--- src/rtl/merge_stream_ctrl.sv ---
// -----------------------------------------------------------------------------
// merge_stream_ctrl
//
// Sequences an external odd-even merge network that combines two sorted
// N-word runs into one sorted 2N-word run. A run pair is accepted over a
// valid/ready handshake and held on the network inputs for SETTLE cycles
// (legal range 1..15). The network result is then captured and streamed out
// one word per beat, smallest (word 0) first, under valid/ready backpressure.
// Only one transaction is ever in flight.
//
// Optional feature (compile-time macro MERGE_SORT_CHECK_EN):
//   When defined, err is set at each accepted handshake if either input run
//   is not non-decreasing (unsigned), and cleared otherwise. Data is merged
//   and emitted regardless. When undefined, err is tied to 0.
//
// Ports:
//   clk        in   rising-edge clock
//   rst        in   asynchronous active-high reset
//   in_valid   in   run pair on in_a/in_b is valid
//   in_ready   out  controller is idle and can accept a run pair
//   in_a/in_b  in   sorted runs, N words of WIDTH bits, word 0 in the LSBs
//   mrg_a/b    out  merge network inputs (registered copies of in_a/in_b)
//   mrg_c      in   merge network result, 2N words, word 0 in the LSBs
//   out_valid  out  out_data holds a valid merged word
//   out_ready  in   downstream accepts the current word
//   out_data   out  current merged word
//   out_last   out  current word is word 2N-1
//   busy       out  controller is not idle
//   err        out  input order violation (optional feature)
// -----------------------------------------------------------------------------
module merge_stream_ctrl #(
  parameter int WIDTH  = 3,
  parameter int N      = 4,
  parameter int SETTLE = 1
) (
  input  logic                   clk,
  input  logic                   rst,
  input  logic                   in_valid,
  output logic                   in_ready,
  input  logic [N*WIDTH-1:0]     in_a,
  input  logic [N*WIDTH-1:0]     in_b,
  output logic [N*WIDTH-1:0]     mrg_a,
  output logic [N*WIDTH-1:0]     mrg_b,
  input  logic [2*N*WIDTH-1:0]   mrg_c,
  output logic                   out_valid,
  input  logic                   out_ready,
  output logic [WIDTH-1:0]       out_data,
  output logic                   out_last,
  output logic                   busy,
  output logic                   err
);

  localparam int                IDX_W    = $clog2(2 * N);
  localparam logic [IDX_W-1:0]  LAST_IDX = IDX_W'(2 * N - 1);
  localparam logic [3:0]        CNT_INIT = 4'(SETTLE - 1);

  typedef enum logic [1:0] {
    IDLE = 2'd0,
    WAIT = 2'd1,
    EMIT = 2'd2
  } state_t;

  state_t                  state_q;
  logic [N*WIDTH-1:0]      rega_q;
  logic [N*WIDTH-1:0]      regb_q;
  logic [2*N*WIDTH-1:0]    outbuf_q;
  logic [IDX_W-1:0]        idx_q;
  logic [3:0]              cnt_q;

  // Gating with rst keeps in_ready low for the whole reset pulse, not just
  // until the state register settles.
  assign in_ready = (state_q == IDLE) & ~rst;
  assign busy     = (state_q != IDLE);

  // The network sees the captured runs continuously; they only change at an
  // accepted handshake, so they are stable for the full settle window.
  assign mrg_a = rega_q;
  assign mrg_b = regb_q;

  // Stream outputs decode purely from registers: no path from out_ready,
  // so a stalled word stays stable until it is taken.
  assign out_valid = (state_q == EMIT);
  assign out_data  = out_valid ? outbuf_q[idx_q*WIDTH +: WIDTH] : '0;
  assign out_last  = out_valid & (idx_q == LAST_IDX);

  // NOTE: sequential state is written with non-blocking assignments so every
  // register samples the pre-edge values of the others; blocking here would
  // make the result depend on statement order.
  // NOTE: outbuf is a plain register bank (not a RAM), so clearing it in reset
  // is cheap and guarantees out_data reads 0 out of reset.
  always_ff @(posedge clk or posedge rst) begin
    if (rst) begin
      state_q  <= IDLE;
      rega_q   <= '0;
      regb_q   <= '0;
      outbuf_q <= '0;
      idx_q    <= '0;
      cnt_q    <= '0;
    end else begin
      case (state_q)
        IDLE: begin
          if (in_valid) begin
            rega_q  <= in_a;
            regb_q  <= in_b;
            cnt_q   <= CNT_INIT;
            state_q <= WAIT;
          end
        end
        WAIT: begin
          // Counts SETTLE-1 down to 0, so WAIT lasts exactly SETTLE cycles.
          if (cnt_q == 4'd0) begin
            outbuf_q <= mrg_c;
            idx_q    <= '0;
            state_q  <= EMIT;
          end else begin
            cnt_q <= cnt_q - 4'd1;
          end
        end
        EMIT: begin
          if (out_ready) begin
            if (idx_q == LAST_IDX) begin
              state_q <= IDLE;
            end else begin
              idx_q <= idx_q + 1'b1;
            end
          end
        end
        default: state_q <= IDLE;
      endcase
    end
  end

`ifdef MERGE_SORT_CHECK_EN
  logic err_q;
  logic sort_bad_d;

  // NOTE: every variable written in always_comb gets a default first so no
  // path leaves it unassigned, which would infer a latch.
  always_comb begin
    sort_bad_d = 1'b0;
    for (int k = 0; k < N - 1; k++) begin
      if (in_a[(k+1)*WIDTH +: WIDTH] < in_a[k*WIDTH +: WIDTH]) sort_bad_d = 1'b1;
      if (in_b[(k+1)*WIDTH +: WIDTH] < in_b[k*WIDTH +: WIDTH]) sort_bad_d = 1'b1;
    end
  end

  // Updated only at an accepted handshake; holds through the transaction.
  always_ff @(posedge clk or posedge rst) begin
    if (rst) begin
      err_q <= 1'b0;
    end else if (in_valid && state_q == IDLE) begin
      err_q <= sort_bad_d;
    end
  end

  assign err = err_q;
`else
  assign err = 1'b0;
`endif

endmodule

--- config.mk ---
export PLATFORM = asap7
export DESIGN_NAME = merge_stream_ctrl
export DESIGN_NICKNAME = d
export VERILOG_FILES = /design/src/rtl/merge_stream_ctrl.sv
export SDC_FILE = /design/constraint.sdc
export NUM_CORES = 1
export LEC_CHECK = 0
export ABC_AREA = 1
export BUFFER_PORTS_ARGS = -buffer_cell BUFx2_ASAP7_75t_R
export CAP_MARGIN = 20
export CORE_ASPECT_RATIO = 1.4
export CORE_MARGIN = 3
export CORE_UTILIZATION = 35
export CORNER = TC
export CTS_CLUSTER_DIAMETER = 10
export DETAILED_ROUTE_END_ITERATION = 10
export GPL_ROUTABILITY_DRIVEN = 0
export SYNTH_ARGS = -nofsm -noshare
export SYNTH_HDL_FRONTEND = slang
export SYNTH_SLANG_ARGS = --single-unit
--- constraint.sdc ---
# times in ps, capacitances in fF
create_clock -name clk -period 301 [get_ports clk]
set_clock_uncertainty 20 [all_clocks]
set_input_delay 0 -clock clk [delete_from_list [all_inputs] [get_ports clk]]
set_output_delay 0 -clock clk [all_outputs]
set_load 3 [all_outputs]
==> metrics.txt <==
leakage power=roughly 50 nW; worst slew pin tran=around 170 ps; ratio of cells with drive above 1 in the final layout=0.542; mean cell area of the mapped netlist=0.143 um^2; RSZ-0062 raised after global routing=no; data arrival time of the critical path=310 ps; Critical Path Max Stage Delay=78 ps; clk buf depth=2; share of flip-flops with an asynchronous set or reset after synthesis=1.00; Setup TNS=0 ps; clock period minus worst slack=288 ps; area of the core=119 um^2; clk sink count=57; Final Hold Fails=0; Power Total=~1.4 mW; vias per inst=5.30; initial core utilization=0.364; Worst slew margin=0.475; I/O pin count=84; horizontal die dimension=about 15 um; maximum number of pins on one net before global-route repair=between 50 and 60; utilization after layout=0.593; GR Util All Layers=0.0447; flop and latch count out of synthesis=57; count of mapped cells out of synthesis=roughly 300; P&R area growth vs syn=63.2%; internal power summed over all cells=roughly 860 uW; CTS HTree Levels=3; dpl hpwl=788 um; total number of nets in the final design=697; endpoint kind of the worst setup timing path=register; post-synthesis instance area=around 43 um^2; number of standard-cell rows in the floorplan=47; status=complete, no violations; top post-synthesis cells by area=DFFASRHQNx1_ASAP7_75t_R 50%, AO21x1_ASAP7_75t_R 7.9%, NOR2x1_ASAP7_75t_R 7.1%; Yosys top cell by area=DFFASRHQNx1_ASAP7_75t_R; clock buffer count from CTS=9; Yosys warning count=1; Yosys top cell area share=0.501; n_diodes=0; antenna viol nets, final=0; Setup-failing EPs final=0; maximum operating frequency=3.47 GHz; cell-by-cell listing of the critical path=NAND2x1 -> NOR2x1 -> NAND2x2 -> BUFx6f -> OA21x2; CP max stage cell=DFFASRHQNx1_ASAP7_75t_R; global-route wire length before repair=1.66 mm; portion of total power attributed to the clock network=0.135; critical setup path kind=register to register; Routed Wire Length=1.18 mm; proportion of power drawn by flip-flops and latches=0.325; switching power total=544 uW; crit share post-route=0.957; most common flop cell mapped by yosys=DFFASRHQNx1_ASAP7_75t_R; port buffer count=around 80; maximum fanout count along the critical path=46; number of library cell types mapped by synthesis=24; sort of element at the start of the critical path=register; remaining global-route overflow=0; Max Slew Vio Count=0; combinational share of power=0.540; clock transition at the registers of the reported paths=20 ps; Die ar.=294 um^2; power per unit of standard cell area=about 20000 nW/um^2; required time of the critical path=323 ps; highest ir drop seen on vdd=0.00518 V; type of the tightest min-delay check=primary input to register; post-synthesis sequential area ratio=0.501; vertical die dimension=19.1 um; detailed-routing iteration count for the pre-antenna-repair pass=5; number of DRC violations after detailed routing=0; insertion delay to the later sink of the worst-skew pair=60 ps; routed len/inst=1.59 um; DR iter-0 viols=108; number of global-route vias before repair=3412; total of max-cap violations=0; total vias in the final route=a little under 4000; fraction of power spent switching nets=0.387; root buf cell=BUFx4_ASAP7_75t_R; clock tree from TritonCTS=done
==> routing by layer <==
metal	wire (um)	track usage	vias to the layer above	part of all wire
M2	359	0.0761	2115	0.30
M3	558	0.0804	196	0.47
M6	0	0	0	0
M4	199	0.0454	47	0.17
M5	64	0.0206	0	0.054
M7	0	0	-	0
M1	-	-	1584	-
==> kinds of logic after synthesis <==
| kind of cell | after synthesis | synth area share |
|---|---|---|
| buffers and inverters | 57 | 0.0802 |
| other | 2 | 0.00203 |
| and+or+nand+nor | 94 | 0.200 |
| AOI/OAI and AO/OA | 91 | 0.217 |
| DFF | 57 | 0.501 |
==> path summary, 6_finish.rpt <==
check / cells after the start / from / to / slack (ps)
max: 5 / cnt_q[0] / outbuf_q[3] / 13
min: 6 / mrg_c[20] / outbuf_q[20] / 3
max reg2reg: 5 / cnt_q[0] / outbuf_q[3] / 13
min reg2reg: 1 / cnt_q[3] / cnt_q[3] / 39
max in group asynchronous: 5 / rst / outbuf_q[22] / 215
min in group asynchronous: 5 / rst / state_q[1] / 6
==> power by group through the flow <==
stage	Sequential (mW)	Clock [mW]	Combinational, mW
floorplan	0.452	0	0.536
global placement	0.469	0	0.622
detailed placement	0.468	0	0.627
CTS	0.460	0.190	0.712
global route	0.464	0.199	0.800
finish	0.457	0.190	0.760
==> cell usage in the layout, fill, tap and decap left out, types with 3 or more instances in the layout <==
cell                     instances
BUFx4_ASAP7_75t_R                9
AND3x1_ASAP7_75t_R               7
BUFx2_ASAP7_75t_R              283
BUFx6f_ASAP7_75t_R               3
AOI211x1_ASAP7_75t_R             3
INVx2_ASAP7_75t_R                4
BUFx3_ASAP7_75t_R                9
AND2x2_ASAP7_75t_R              13
DFFASRHQNx1_ASAP7_75t_R         57
OA21x2_ASAP7_75t_R              22
OR3x1_ASAP7_75t_R                3
BUFx8_ASAP7_75t_R                3
INVx1_ASAP7_75t_R               36
TIEHIx1_ASAP7_75t_R             57
OAI21x1_ASAP7_75t_R             20
NAND2x1_ASAP7_75t_R             30
AO21x1_ASAP7_75t_R              39
NOR2x1_ASAP7_75t_R              35
AOI21x1_ASAP7_75t_R              7
==> worst max-delay path: cells and delay by family, from the launching register on <==
family | cells | cell delay (ps)
AND/OR/NAND/NOR | 3 | 76
AO/OA/AOI/OAI | 1 | 37
flip-flops | 1 | 78
buffers and inverters | 1 | 37
==> Yosys cell counts, types with 3 or more instances <==
master / n
DFFASRHQNx1_ASAP7_75t_R: 57
AOI211x1_ASAP7_75t_R: 3
OR3x1_ASAP7_75t_R: 3
NOR2x1_ASAP7_75t_R: 35
AND3x1_ASAP7_75t_R: 7
OA21x2_ASAP7_75t_R: 22
BUFx3_ASAP7_75t_R: 5
BUFx2_ASAP7_75t_R: 5
AO21x1_ASAP7_75t_R: 39
OAI21x1_ASAP7_75t_R: 20
INVx1_ASAP7_75t_R: 39
BUFx6f_ASAP7_75t_R: 3
NAND2x1_ASAP7_75t_R: 30
AND2x2_ASAP7_75t_R: 13
AOI21x1_ASAP7_75t_R: 7
BUFx4f_ASAP7_75t_R: 3
==> stage by stage <==
stage | setup WS [ps] | area [um^2] | hold WS, ps | instances
detailed placement | 16.7 | 53.4 | 4.87 | 524
CTS | 1.65 | 63.4 | -59.4 | 651
global route | 1.23 | 70.3 | 0.348 | 744
floorplan | 33.9 | 45.5 | -12.1 | 357
global placement | 19.9 | 53.4 | 4.74 | 524
finish | 13.0 | 70.3 | 2.60 | 744
==> repair_timing <==
action	4_1_cts	5_1_grt
setup endpoints to repair	1	6
hold endpoints to repair	113	113
gates resized for setup	0	2
gates cloned	0	0
setup buffers	1	4
hold buffers	110	89
==> flip-flops by register name (all words and copies together), names as in the netlist <==
name      count
outbuf_q     24
mrg_a        12
mrg_b        12
cnt_q         4
idx_q         3
state_q       2
==> layout make-up <==
cell class | count | area (um^2)
clock buffers | 15 | 1.79
tie cells | 58 | 2.54
well taps | 94 | 2.74
repair buffers | 293 | 21.7
flip-flops and latches | 57 | 21.6
fillers | 598 | 48.2
inverters | 41 | 1.91
multi-input cells | 185 | 17.9
clock inverters | 1 | 0.0729
Power figures use the tool's default switching activity.
